<file path="config.mk">
export PLATFORM = ihp-sg13g2
export DESIGN_NAME = dot_product_sequencer
export DESIGN_NICKNAME = d
export VERILOG_FILES = /design/src/rtl/dot_product_sequencer.sv
export SDC_FILE = /design/constraint.sdc
export NUM_CORES = 1
export LEC_CHECK = 0
export BUFFER_PORTS_ARGS = -buffer_cell sg13g2_buf_2
export CORE_AREA = 30 30 351 354
export CTS_CLUSTER_SIZE = 6
export DETAILED_ROUTE_END_ITERATION = 10
export DIE_AREA = 0 0 381 384
export HOLD_SLACK_MARGIN = 0.05
export PLACE_DENSITY = 0.67
export SYNTH_ARGS = -nofsm -noshare
export SYNTH_HDL_FRONTEND = slang
export SYNTH_SLANG_ARGS = --single-unit
</file>
<file path="constraint.sdc">
create_clock -name clk -period 3.6 [get_ports clk]
set_clock_uncertainty 0.15 [all_clocks]
set_input_delay 0.18 -clock clk [delete_from_list [all_inputs] [get_ports clk]]
set_output_delay 0.18 -clock clk [all_outputs]
set_load 0.05 [all_outputs]
</file>
<file path="src/rtl/dot_product_sequencer.sv">
// Streams two operand vectors chunk by chunk from RAM into a dot-product datapath,
// masks the tail lanes beyond NOE, then waits (bounded) for the datapath result.
module dot_product_sequencer #(
  parameter int NOE     = 10,
  parameter int ELEM_W  = 32,
  parameter int UNITS   = 8,
  parameter int ADDR_W  = 8,
  parameter int TIMEOUT = 64
) (
  input  logic                    clk,
  input  logic                    reset,
  input  logic                    start,
  output logic                    busy,
  output logic                    done,
  output logic                    error,
  output logic [ELEM_W-1:0]       result,
  output logic                    mem_rd_en,
  output logic [ADDR_W-1:0]       mem_addr,
  input  logic [UNITS*ELEM_W-1:0] mem_a_data,
  input  logic [UNITS*ELEM_W-1:0] mem_b_data,
  output logic [UNITS*ELEM_W-1:0] dp_a,
  output logic [UNITS*ELEM_W-1:0] dp_b,
  output logic                    dp_valid,
  output logic                    dp_last,
  input  logic                    dp_finish,
  input  logic [ELEM_W-1:0]       dp_result,
  output logic [2:0]              dbg_state
);

  // Datapath handshake: dp_valid is a one-cycle qualifier with no back-pressure;
  // dp_a/dp_b are only meaningful while dp_valid is high and hold otherwise.
  localparam int CHUNKS = (NOE + UNITS - 1) / UNITS;
  localparam int WAIT_W = $clog2(TIMEOUT + 1);
  localparam logic [ADDR_W-1:0] LAST_ADDR = ADDR_W'(CHUNKS - 1);
  localparam logic [WAIT_W-1:0] WAIT_LAST = WAIT_W'(TIMEOUT - 1);

  typedef enum logic [2:0] {
    S_IDLE   = 3'd0,
    S_STREAM = 3'd1,
    S_DRAIN  = 3'd2,
    S_WAIT   = 3'd3,
    S_DONE   = 3'd4
  } state_t;

  state_t state, state_next;

  logic [ADDR_W-1:0]       chunk_cnt;
  logic [WAIT_W-1:0]       wait_cnt;
  logic                    rd_pending;
  logic                    rd_last;
  logic [ADDR_W-1:0]       rd_chunk;
  logic [UNITS*ELEM_W-1:0] mask;
  logic                    timed_out;

  assign timed_out = (wait_cnt == WAIT_LAST);
  assign mem_addr  = chunk_cnt;
  assign dbg_state = state;

  always_ff @(posedge clk) begin
    if (reset) state <= S_IDLE;
    else       state <= state_next;
  end

  always_comb begin
    state_next = state;
    busy       = 1'b1;
    done       = 1'b0;
    mem_rd_en  = 1'b0;
    case (state)
      S_IDLE: begin
        busy = 1'b0;
        if (start) state_next = S_STREAM;
      end
      S_STREAM: begin
        mem_rd_en = 1'b1;
        if (chunk_cnt == LAST_ADDR) state_next = S_DRAIN;
      end
      S_DRAIN: begin
        if (dp_valid && dp_last) state_next = S_WAIT;
      end
      S_WAIT: begin
        if (dp_finish || timed_out) state_next = S_DONE;
      end
      S_DONE: begin
        done       = 1'b1;
        state_next = S_IDLE;
      end
      default: state_next = S_IDLE;
    endcase
  end

  // Lanes whose element index falls past NOE are zeroed; the chunk index
  // travels with the read so the mask lines up with the returning data.
  always_comb begin
    mask = '0;
    for (int i = 0; i < UNITS; i++) begin
      mask[i*ELEM_W +: ELEM_W] = ((int'(rd_chunk) * UNITS + i) < NOE) ? {ELEM_W{1'b1}} : '0;
    end
  end

  always_ff @(posedge clk) begin
    if (reset) begin
      chunk_cnt  <= '0;
      wait_cnt   <= '0;
      rd_pending <= 1'b0;
      rd_last    <= 1'b0;
      rd_chunk   <= '0;
      dp_valid   <= 1'b0;
      dp_last    <= 1'b0;
      dp_a       <= '0;
      dp_b       <= '0;
      result     <= '0;
      error      <= 1'b0;
    end else begin
      if (state == S_IDLE && start) chunk_cnt <= '0;
      else if (state == S_STREAM && chunk_cnt != LAST_ADDR) chunk_cnt <= chunk_cnt + ADDR_W'(1);

      rd_pending <= mem_rd_en;
      rd_chunk   <= chunk_cnt;
      rd_last    <= (chunk_cnt == LAST_ADDR);

      dp_valid <= rd_pending;
      dp_last  <= rd_pending & rd_last;
      if (rd_pending) begin
        dp_a <= mem_a_data & mask;
        dp_b <= mem_b_data & mask;
      end

      if (state == S_WAIT) wait_cnt <= wait_cnt + WAIT_W'(1);
      else                 wait_cnt <= '0;

      if (state == S_IDLE && start) begin
        error <= 1'b0;
      end else if (state == S_WAIT) begin
        // A finish arriving on the last allowed cycle still counts as success.
        if (dp_finish) begin
          result <= dp_result;
        end else if (timed_out) begin
          result <= '0;
          error  <= 1'b1;
        end
      end
    end
  end

endmodule
</file>
==> results of run 1 <==
==> registers in the layout, summed over array words and instances, names as in the netlist <==
| register | cells |
|---|---|
| dp_a | 256 |
| dp_b | 256 |
| result | 32 |
| mem_addr | 8 |
| rd_chunk | 8 |
| wait_cnt | 7 |
| dbg_state | 3 |
| dp_last | 1 |
| dp_valid | 1 |
| error | 1 |
| rd_last | 1 |
| rd_pending | 1 |
==> how the worst min path moves through the flow <==
stage	cells past startpoint	from	end
after global placement	1	rd_last	dp_last
after global routing	3	reset	rd_chunk[0]
final	3	reset	rd_chunk[0]
after floorplan	1	rd_last	dp_last
after CTS	3	reset	rd_chunk[0]
after detailed placement	1	rd_last	dp_last
==> final cells by class <==
class,instances,area share
Clock buffer,113,0.0737
Clock inverter,1,0.0000783
Sequential cell,575,0.405
Timing Repair Buffer,1932,0.303
Inverter,11,0.000861
Multi-Input combinational cell,1186,0.158
Tie cell,575,0.0600
==> per-layer routing <==
| metal | vias up | global-route usage | share of wire |
|---|---|---|---|
| Metal2 | 12101 | 0.367 | 0.51 |
| Metal4 | 30 | 0.0138 | 0.072 |
| Metal5 | - | 0.00295 | 0.0056 |
| Metal1 | 11768 | - | - |
| Metal3 | 1354 | 0.216 | 0.42 |
==> Yosys cell counts (all sizes together) <==
| cell | instances |
|---|---|
| or2 | 4 |
| inv | 11 |
| nand2 | 7 |
| a22oi | 513 |
| tiehi | 1 |
| nor4 | 6 |
| nor3 | 4 |
| buf | 185 |
| and3 | 3 |
| xnor2 | 7 |
| a21oi | 8 |
| nor2 | 539 |
| nand2b | 3 |
| a221oi | 1 |
| nor2b | 5 |
| nand4 | 3 |
| nand3b | 3 |
| or4 | 2 |
| o21ai | 7 |
| nand3 | 3 |
| and2 | 33 |
| a21o | 33 |
| xor2 | 2 |
| dfrbpq | 575 |
==> worst max-delay path, cell delays in order (launching register included) <==
cell	delay, ns
dfrbpq_1	0.16
or4_1	0.23
nor4_2	0.57
buf_1	0.29
buf_1	0.18
buf_1	0.20
a22oi_1	0.09
nor2_1	0.10
dlygate4sd3_1	0.40
==> stage by stage <==
stage               area [um2]  setup WS (ns)  utilization
global route             69500          0.798        0.675
finish                   69500           1.08        0.675
global placement         55400           1.34        0.538
detailed placement       55400           1.25        0.538
CTS                      69500           1.06        0.675
floorplan                46200           2.19            -
==> cells by family (layout without fill, tap and decap cells) <==
kind of cell    Yosys count  count (layout)
buf+inv                 196            2057
compound gates          562             562
other cells               1             575
simple gates            615             615
xor+xnor                  9               9
flops                   575             575
==> where the power goes <==
part,internal [mW],switching (mW)
clock,4.55,2.12
combinational,0.844,1.38
sequential,9.09,0.129
==> timing repair <==
item                                   4_1_cts  5_1_grt
endpoints found under the hold margin      548        0
hold buffers                               552        0
setup buffers                                0        0
==> metrics.md, run 1 <==
| Metric | Value |
|---|---|
| Status | `finished, violations left` |
| Violated checks | `max-fanout violations` |
| Detail Route Antenna Nets | `0` |
| CP Data Arrival Time | `2.58 ns` |
| Finished Layout Cells | `4393` |
| H-tree level count | `4` |
| Worst-Skew Late Latency | `0.34 ns` |
| Vias in the first global route | `25356` |
| Vias | `25253` |
| Ant diodes | `0` |
| Compound-Gate Fraction of Synth Area | `0.146` |
| Most frequent cells in the layout | `1110 x buf_2, 575 x dfrbpq_1, 575 x tiehi` |
| Critical Path End Type | `register` |
| Multi-input gate area | `0.0110 mm2` |
| TNS Setup | `0 ns` |
| Grt ovf | `0` |
| Antenna violations before repair | `0` |
| Area grow syn2layout | `65.4%` |
| Largest family of logic cells by synthesized area | `compound AO/OA/AOI/OAI gates` |
| Root Driver | `buf_16` |
| Maximum clock frequency | `398 MHz` |
| Wirelength per Cell | `38.9 um` |
| Cell Rows | `85` |
| Power Dens Cells | `260 mW/mm2` |
| HP Class | `input port to register` |
| Total leakage power | `2770 nW` |
| Initial drt markers | `2203` |
| Required time of the worst setup path | `3.66 ns` |
| Max-Cap Viols | `0` |
| FF+latch count, synth | `575` |
| Register area share after synthesis | `0.670` |
| Overall Power | `18.1 mW` |
| Die span in y | `384 um` |
| GP Congestion | `0.672` |
| Metal3 WL post-DR | `71100 um` |
| Crit share post-route | `0.699` |
| Leading area contributor after synthesis | `dfrbpq_1` |
| DP HPWL | `128000 um` |
| TritonCTS clock tree | `done` |
| RSZ-0062 raised after global routing | `no` |
| Final Hold Vio Count | `0` |
| Startpoint Class | `register` |
| Well Taps | `0` |
| Highest ir drop seen on vdd | `5590 uV` |
| Worst-margin pin slew | `0.674 ns` |
| WL Metal2 | `86400 um` |
| Die ar. | `0.146 mm2` |
| Core area | `0.103 mm2` |
| Inst Count DP | `3727` |
| Mapped Area | `0.0420 mm2` |
| Cell count of the worst reg-to-reg path | `8` |
| CP Capture Point | `dp_b[185]` |
| Starting Density | `0.408` |
| R2R Setup Slk | `1.08 ns` |
| Crit path time final | `2.52 ns` |
| Clk slew on worst S/H paths | `0.02 ns` |
| Main area contributors after synthesis | `dfrbpq_1 67%, a22oi_1 13%, nor2_1 9.3%, buf_16 3.7%, buf_1 2.0%` |
| Total routed wirelength | `171000 um` |
| Xor/xnor share of the synthesized area | `0.00311` |
| Largest net degree at the start of global routing | `17` |
| CP Class | `register to register` |
| Syn Inst Count | `1958` |
| Routed vias/inst | `5.75` |
| Drt drc | `0` |
| Worst R2R End | `dp_b[185]` |
| Simple-Gate Fraction of Synth Area | `0.111` |
| Clock buffer count from CTS | `113` |
| Fillcell total | `4429` |
| IO Port Bufs | `1108` |
| Slew HR | `0.731` |
| GRT Resource Usage Total | `0.146` |
| Metal4 wire length | `12200 um` |
| Syn. warnings | `1` |
| Share of the synthesized area in the top cell type | `0.670` |
| Worst-case clock buffer depth | `3` |
| Final Max Slew Viols | `0` |
| Worst Setup SP | `rd_chunk[3]` |
| First-pass GRT wire length | `232000 um` |
| R2r startpoint | `rd_chunk[3]` |
| Die width | `381 um` |
| Sink Count | `575` |
| Most common cell after layout, fill and taps aside | `buf_2` |
| Setup Viol. Count Final | `0` |
| # resized after CTS | `0` |
| NumNets Final | `4942` |
| I/O pins | `1109` |
| Post-Syn Area per Cell | `21.5 um2` |
| Sequential Area | `0.0282 mm2` |
| Multiplexer area fraction after synthesis | `0` |
| Worst Hold Slack | `0.0977 ns` |
| Synth cell types | `31` |
| Share of post-route cells with drive strength above 1 | `0.279` |
| Pins over their fanout limit | `1` |
| DRT Pass-1 Iters | `4` |
| Crit-path max FO | `8` |
(Power assumes the default switching activity.)
==> run 2, diff against run 1 <==
--- a/config.mk
+++ b/config.mk
@@ -6,12 +6,12 @@
 export NUM_CORES = 1
 export LEC_CHECK = 0
 export BUFFER_PORTS_ARGS = -buffer_cell sg13g2_buf_2
-export CORE_AREA = 30 30 351 354
+export CORE_AREA = 30 30 350 353
 export CTS_CLUSTER_SIZE = 6
 export DETAILED_ROUTE_END_ITERATION = 10
-export DIE_AREA = 0 0 381 384
+export DIE_AREA = 0 0 380 383
 export HOLD_SLACK_MARGIN = 0.05
-export PLACE_DENSITY = 0.67
+export PLACE_DENSITY = 0.7
 export SYNTH_ARGS = -nofsm -noshare
 export SYNTH_HDL_FRONTEND = slang
 export SYNTH_SLANG_ARGS = --single-unit
==> constraint.sdc (replaced) <==
create_clock -name clk -period 2 [get_ports clk]
set_clock_uncertainty 0.15 [all_clocks]
set_input_delay 0.1 -clock clk [delete_from_list [all_inputs] [get_ports clk]]
set_output_delay 0.1 -clock clk [all_outputs]
set_load 0.05 [all_outputs]
==> metrics.md, run 2 (synthesized netlist as in run 1, its figures left out) <==
| Metric | Value |
|---|---|
| CP Data Arrival Time | `1.93 ns (was 2.58 ns)` |
| Clock buffer count from CTS | `113 (unchanged)` |
| Most common cell after layout, fill and taps aside | `buf_2 (unchanged)` |
| Finished Layout Cells | `4439 (was 4393)` |
| IO Port Bufs | `1108 (unchanged)` |
| Starting Density | `0.409 (was 0.408)` |
| Worst Hold Slack | `0.109 ns (was 0.0977 ns)` |
| Required time of the worst setup path | `2.06 ns (was 3.66 ns)` |
| NumNets Final | `4988 (was 4942)` |
| Most frequent cells in the layout | `1137 x buf_2, 575 x dfrbpq_1, 575 x tiehi (was 1110 x buf_2, 575 x dfrbpq_1, 575 x tiehi)` |
| Worst-margin pin slew | `0.343 ns (was 0.674 ns)` |
| Seq pwr share | `0.505 (was 0.509)` |
| Cell Rows | `85 (unchanged)` |
| TNS Setup | `0 ns (unchanged)` |
| Die span in y | `383 um (was 384 um)` |
| Status | `finished, violations left (unchanged)` |
| Metal3 WL post-DR | `73900 um (was 71100 um)` |
| Grt ovf | `0 (unchanged)` |
| Highest ir drop seen on vdd | `11300 uV (was 5590 uV)` |
| Comb pwr share | `0.127 (was 0.123)` |
| GRT Resource Usage Total | `0.155 (was 0.146)` |
| Ant diodes | `0 (unchanged)` |
| Total routed wirelength | `181000 um (was 171000 um)` |
| Final Hold Vio Count | `0 (unchanged)` |
| Sink Count | `575 (unchanged)` |
| Die width | `380 um (was 381 um)` |
| Antenna violations before repair | `1 (was 0)` |
| Share of post-route cells with drive strength above 1 | `0.286 (was 0.279)` |
| Detail Route Antenna Nets | `0 (unchanged)` |
| Slew HR | `0.863 (was 0.731)` |
| Wirelength per Cell | `40.7 um (was 38.9 um)` |
| Largest net degree at the start of global routing | `17 (unchanged)` |
| Clk slew on worst S/H paths | `0.02 ns (about the same)` |
| H-tree level count | `4 (unchanged)` |
| Crit-path max FO | `8 (unchanged)` |
| Critical Path End Type | `register (unchanged)` |
| Core area | `0.103 mm2 (about the same)` |
| Power Dens Cells | `468 mW/mm2 (was 260 mW/mm2)` |
| GP Congestion | `0.666 (was 0.672)` |
| Top Registers | `dp_a (256), dp_b (256), result (32) (unchanged)` |
| Inst Count DP | `3761 (was 3727)` |
| Maximum clock frequency | `535 MHz (was 398 MHz)` |
| Root Driver | `buf_16 (unchanged)` |
| Area grow syn2layout | `67.2% (was 65.4%)` |
| Crit share post-route | `0.935 (was 0.699)` |
| Sw Ratio | `0.205 (was 0.200)` |
| DP HPWL | `129000 um (was 128000 um)` |
| Vias | `26495 (was 25253)` |
| TritonCTS clock tree | `done (unchanged)` |
| RSZ-0062 raised after global routing | `no (unchanged)` |
| Crit path time final | `1.87 ns (was 2.52 ns)` |
| Final Max Slew Viols | `0 (unchanged)` |
| Worst-Skew Late Latency | `0.34 ns (about the same)` |
| R2R Setup Slk | `0.13 ns (was 1.08 ns)` |
| Fillcell total | `4159 (was 4429)` |
| Routed vias/inst | `5.97 (was 5.75)` |
| DRT Pass-1 Iters | `5 (was 4)` |
| Startpoint Class | `register (unchanged)` |
| Worst-case clock buffer depth | `3 (unchanged)` |
| Dpl ws | `0.251 ns (was 1.25 ns)` |
| HP Class | `register to register (was input port to register)` |
| Well Taps | `0 (unchanged)` |
| Die ar. | `0.146 mm2 (about the same)` |
| Top sig layer | `Metal5 (unchanged)` |
| Total leakage power | `2760 nW (was 2770 nW)` |
| I/O pins | `1109 (unchanged)` |
| Metal4 wire length | `17900 um (was 12200 um)` |
| Worst Slack Setup Final | `0.130 ns (was 1.08 ns)` |
| Net Sw Power | `6.73 mW (was 3.63 mW)` |
| Drt drc | `0 (unchanged)` |
| First-pass GRT wire length | `244000 um (was 232000 um)` |
| CP Class | `register to register (unchanged)` |
| Max-Cap Viols | `0 (unchanged)` |
| WL Metal2 | `88000 um (was 86400 um)` |
| Pins over their fanout limit | `1 (unchanged)` |
| Initial drt markers | `2344 (was 2203)` |
| Vias in the first global route | `26196 (was 25356)` |
| Int Power | `26.1 mW (was 14.5 mW)` |
| Violated checks | `max-fanout violations (unchanged)` |
| Setup Viol. Count Final | `0 (unchanged)` |
| Power share of the clock group | `0.368 (was 0.369)` |
| Util after Layout | `0.684 (was 0.675)` |
## run 2: path summary, 6_finish.rpt
check	start	endpoint	depth (start not counted)
max	rd_chunk[3]	dp_b[164]	9
min reg2reg	rd_last	dp_last	1
max reg2reg	rd_chunk[3]	dp_b[164]	9
min	rd_last	dp_last	1
## run 2: layer usage
layer / up-vias / track usage
Metal2: 12839 / 0.381
Metal1: 11870 / -
Metal5: - / 0.00206
Metal3: 1747 / 0.225
Metal4: 39 / 0.0285
## run 2: worst max-delay path: stages (launching register included)
cell,delay [ns]
dfrbpq_1,0.16
or4_1,0.23
nor4_2,0.18
buf_8,0.11
buf_1,0.16
buf_8,0.14
buf_1,0.18
buf_1,0.20
a22oi_1,0.11
nor2_1,0.11
## run 2: final cells by class
class	count	area [um2]	area share
sequential	575	28200	0.401
timing repair buffer	1978	21800	0.310
clock buffer	113	5130	0.0729
clock inverter	1	5.44	0.0000775
multi-input combinational	1186	11000	0.156
tie	575	4170	0.0594
inverter	11	59.9	0.000852
## run 2: per-stage QoR
stage                     power [mW]  instance area (um2)
final                           32.9                70300
after global routing            33.5                70300
after CTS                       32.5                70200
after detailed placement        19.9                55900
after global placement          19.8                55900
after floorplan                 18.7                46200
## run 2: power by group through the flow
stage	Combinational, mW	Clock (mW)	Sequential (mW)
after floorplan	1.19	0	17.5
after global routing	4.38	12.5	16.6
after CTS	3.96	12.0	16.6
final	4.17	12.1	16.6
after global placement	3.18	0	16.7
after detailed placement	3.21	0	16.7
## run 2: timing repair
action                                  in CTS  in global routing
hold buffers                               562                  0
gates resized for setup                      0                  7
hold endpoints to repair                   548                  0
setup buffers                                0                  2
endpoints found under the setup margin       0                  4
==> run 3, diff against run 2 <==
--- a/config.mk
+++ b/config.mk
@@ -11,7 +11,7 @@
 export DETAILED_ROUTE_END_ITERATION = 10
 export DIE_AREA = 0 0 380 383
 export HOLD_SLACK_MARGIN = 0.05
-export PLACE_DENSITY = 0.7
+export PLACE_DENSITY = 0.77
 export SYNTH_ARGS = -nofsm -noshare
 export SYNTH_HDL_FRONTEND = slang
 export SYNTH_SLANG_ARGS = --single-unit
==> metrics.md, run 3 (synthesized netlist as in run 1, its figures left out) <==
| Metric | Value |
|---|---|
| Status | `finished, violations left (unchanged)` |
| Violated checks | `max-fanout violations (unchanged)` |
| Sink Count | `575 (unchanged)` |
| Worst-margin pin slew | `0.375 ns (was 0.343 ns)` |
| Crit path time final | `1.92 ns (was 1.87 ns)` |
| Startpoint Class | `register (unchanged)` |
| Crit-path max FO | `8 (unchanged)` |
| Routed vias/inst | `6.38 (was 5.97)` |
| TritonCTS clock tree | `done (unchanged)` |
| CP Class | `register to register (unchanged)` |
| Starting Density | `0.409 (unchanged)` |
| Maximum clock frequency | `522 MHz (was 535 MHz)` |
| Final Max Slew Viols | `0 (unchanged)` |
| I/O pins | `1109 (unchanged)` |
| Well Taps | `0 (unchanged)` |
| NumNets Final | `5011 (was 4988)` |
| Required time of the worst setup path | `2.06 ns (about the same)` |
| CP Data Arrival Time | `1.98 ns (was 1.93 ns)` |
| Pins over their fanout limit | `1 (unchanged)` |
| Initial drt markers | `3148 (was 2344)` |
| Detail Route Antenna Nets | `0 (unchanged)` |
| Dpl ws | `0.342 ns (was 0.251 ns)` |
| Most frequent cells in the layout | `1142 x buf_2, 575 x dfrbpq_1, 575 x tiehi (was 1137 x buf_2, 575 x dfrbpq_1, 575 x tiehi)` |
| Worst Slack Setup Final | `0.0838 ns (was 0.130 ns)` |
| Die width | `380 um (unchanged)` |
| DP HPWL | `129000 um (about the same)` |
| Setup Viol. Count Final | `0 (unchanged)` |
| Largest net degree at the start of global routing | `17 (unchanged)` |
| Total routed wirelength | `198000 um (was 181000 um)` |
| Area grow syn2layout | `67.5% (was 67.2%)` |
| Cell Rows | `85 (unchanged)` |
| Root Driver | `buf_16 (unchanged)` |
| HP Class | `register to register (unchanged)` |
| Die span in y | `383 um (unchanged)` |
| TNS Setup | `0 ns (unchanged)` |
| Share of post-route cells with drive strength above 1 | `0.286 (about the same)` |
| Worst-Skew Late Latency | `0.34 ns (about the same)` |
| Vias in the first global route | `27529 (was 26196)` |
| Vias | `28483 (was 26495)` |
| Highest ir drop seen on vdd | `8000 uV (was 11300 uV)` |
| Grt ovf | `0 (unchanged)` |
| Critical Path End Type | `register (unchanged)` |
| Crit share post-route | `0.958 (was 0.935)` |
| First-pass GRT wire length | `267000 um (was 244000 um)` |
| Final Hold Vio Count | `0 (unchanged)` |
| Util after Layout | `0.686 (was 0.684)` |
| RSZ-0062 raised after global routing | `no (unchanged)` |
| GRT Resource Usage Total | `0.170 (was 0.155)` |
| Finished Layout Cells | `4463 (was 4439)` |
| Most common cell after layout, fill and taps aside | `buf_2 (unchanged)` |
| Core area | `0.103 mm2 (unchanged)` |
| Antenna violations before repair | `1 (unchanged)` |
| GP Congestion | `0.672 (was 0.666)` |
| Wirelength per Cell | `44.3 um (was 40.7 um)` |
| Inst Count DP | `3778 (was 3761)` |
| IO Port Bufs | `1108 (unchanged)` |
| Clock buffer count from CTS | `113 (unchanged)` |
| Clk slew on worst S/H paths | `0.02 ns (about the same)` |
| Die ar. | `0.146 mm2 (unchanged)` |
| DRT Pass-1 Iters | `6 (was 5)` |
| H-tree level count | `4 (unchanged)` |
| Slew HR | `0.850 (was 0.863)` |
| Top Registers | `dp_a (256), dp_b (256), result (32) (unchanged)` |
| Drt drc | `0 (unchanged)` |
| Power Dens Cells | `471 mW/mm2 (was 468 mW/mm2)` |
| Max-Cap Viols | `0 (unchanged)` |
| Worst-case clock buffer depth | `3 (unchanged)` |
| Total leakage power | `2810 nW (was 2760 nW)` |
## run 3: power breakdown
group	total, mW	internal, mW	switching (mW)
logic	4.28	1.60	2.68
registers	16.6	16.4	0.274
clock network	12.3	8.19	4.06
total	33.2	26.1	7.02
## run 3: metrics by stage
stage	hold WS (ns)	instance area, um2	power [mW]
4_1_cts	0.0835	70300	32.5
3_5_place_dp	0.100	56000	19.9
2_1_floorplan	0.0729	46200	18.7
3_3_place_gp	0.0958	56000	19.8
6_report	0.106	70400	33.2
5_1_grt	0.0805	70400	33.7
## run 3: critical path, cell delays in order (launching register included)
cell and delay, ns:
dfrbpq_1 0.16, or4_1 0.25, nor4_2 0.18, buf_2 0.14, buf_1 0.16, buf_8 0.13
a22oi_1 0.07, nor2_1 0.11, dlygate4sd3_1 0.44
## run 3: worst paths after layout
check | start | to | slack [ns] | depth (start not counted)
max | rd_chunk[3] | dp_a[252] | 0.08 | 8
max reg2reg | rd_chunk[3] | dp_a[252] | 0.08 | 8
min | rd_last | dp_last | 0.11 | 1
min reg2reg | rd_last | dp_last | 0.11 | 1
## run 3: repair_timing
item	in CTS	in global routing
setup buffers	0	6
hold endpoints to repair	554	0
setup endpoints to repair	0	5
resized for setup	0	5
hold buffers	564	0
## run 3: area by class of cell
cell class                 count  area (um2)
antenna                        1        5.44
clock buffer                 113        5130
clock inverter                 1        5.44
fill                        3871       32300
inverter                      11        61.7
multi-input combinational   1186       11000
sequential                   575       28200
tie                          575        4170
timing repair buffer        2001       21900
## run 3: layer usage
layer	vias up	track usage	wire, um
Metal3	2464	0.235	77100
Metal4	67	0.0398	25000
Metal1	11920	-	-
Metal5	-	0.00167	969
Metal2	14032	0.425	94600
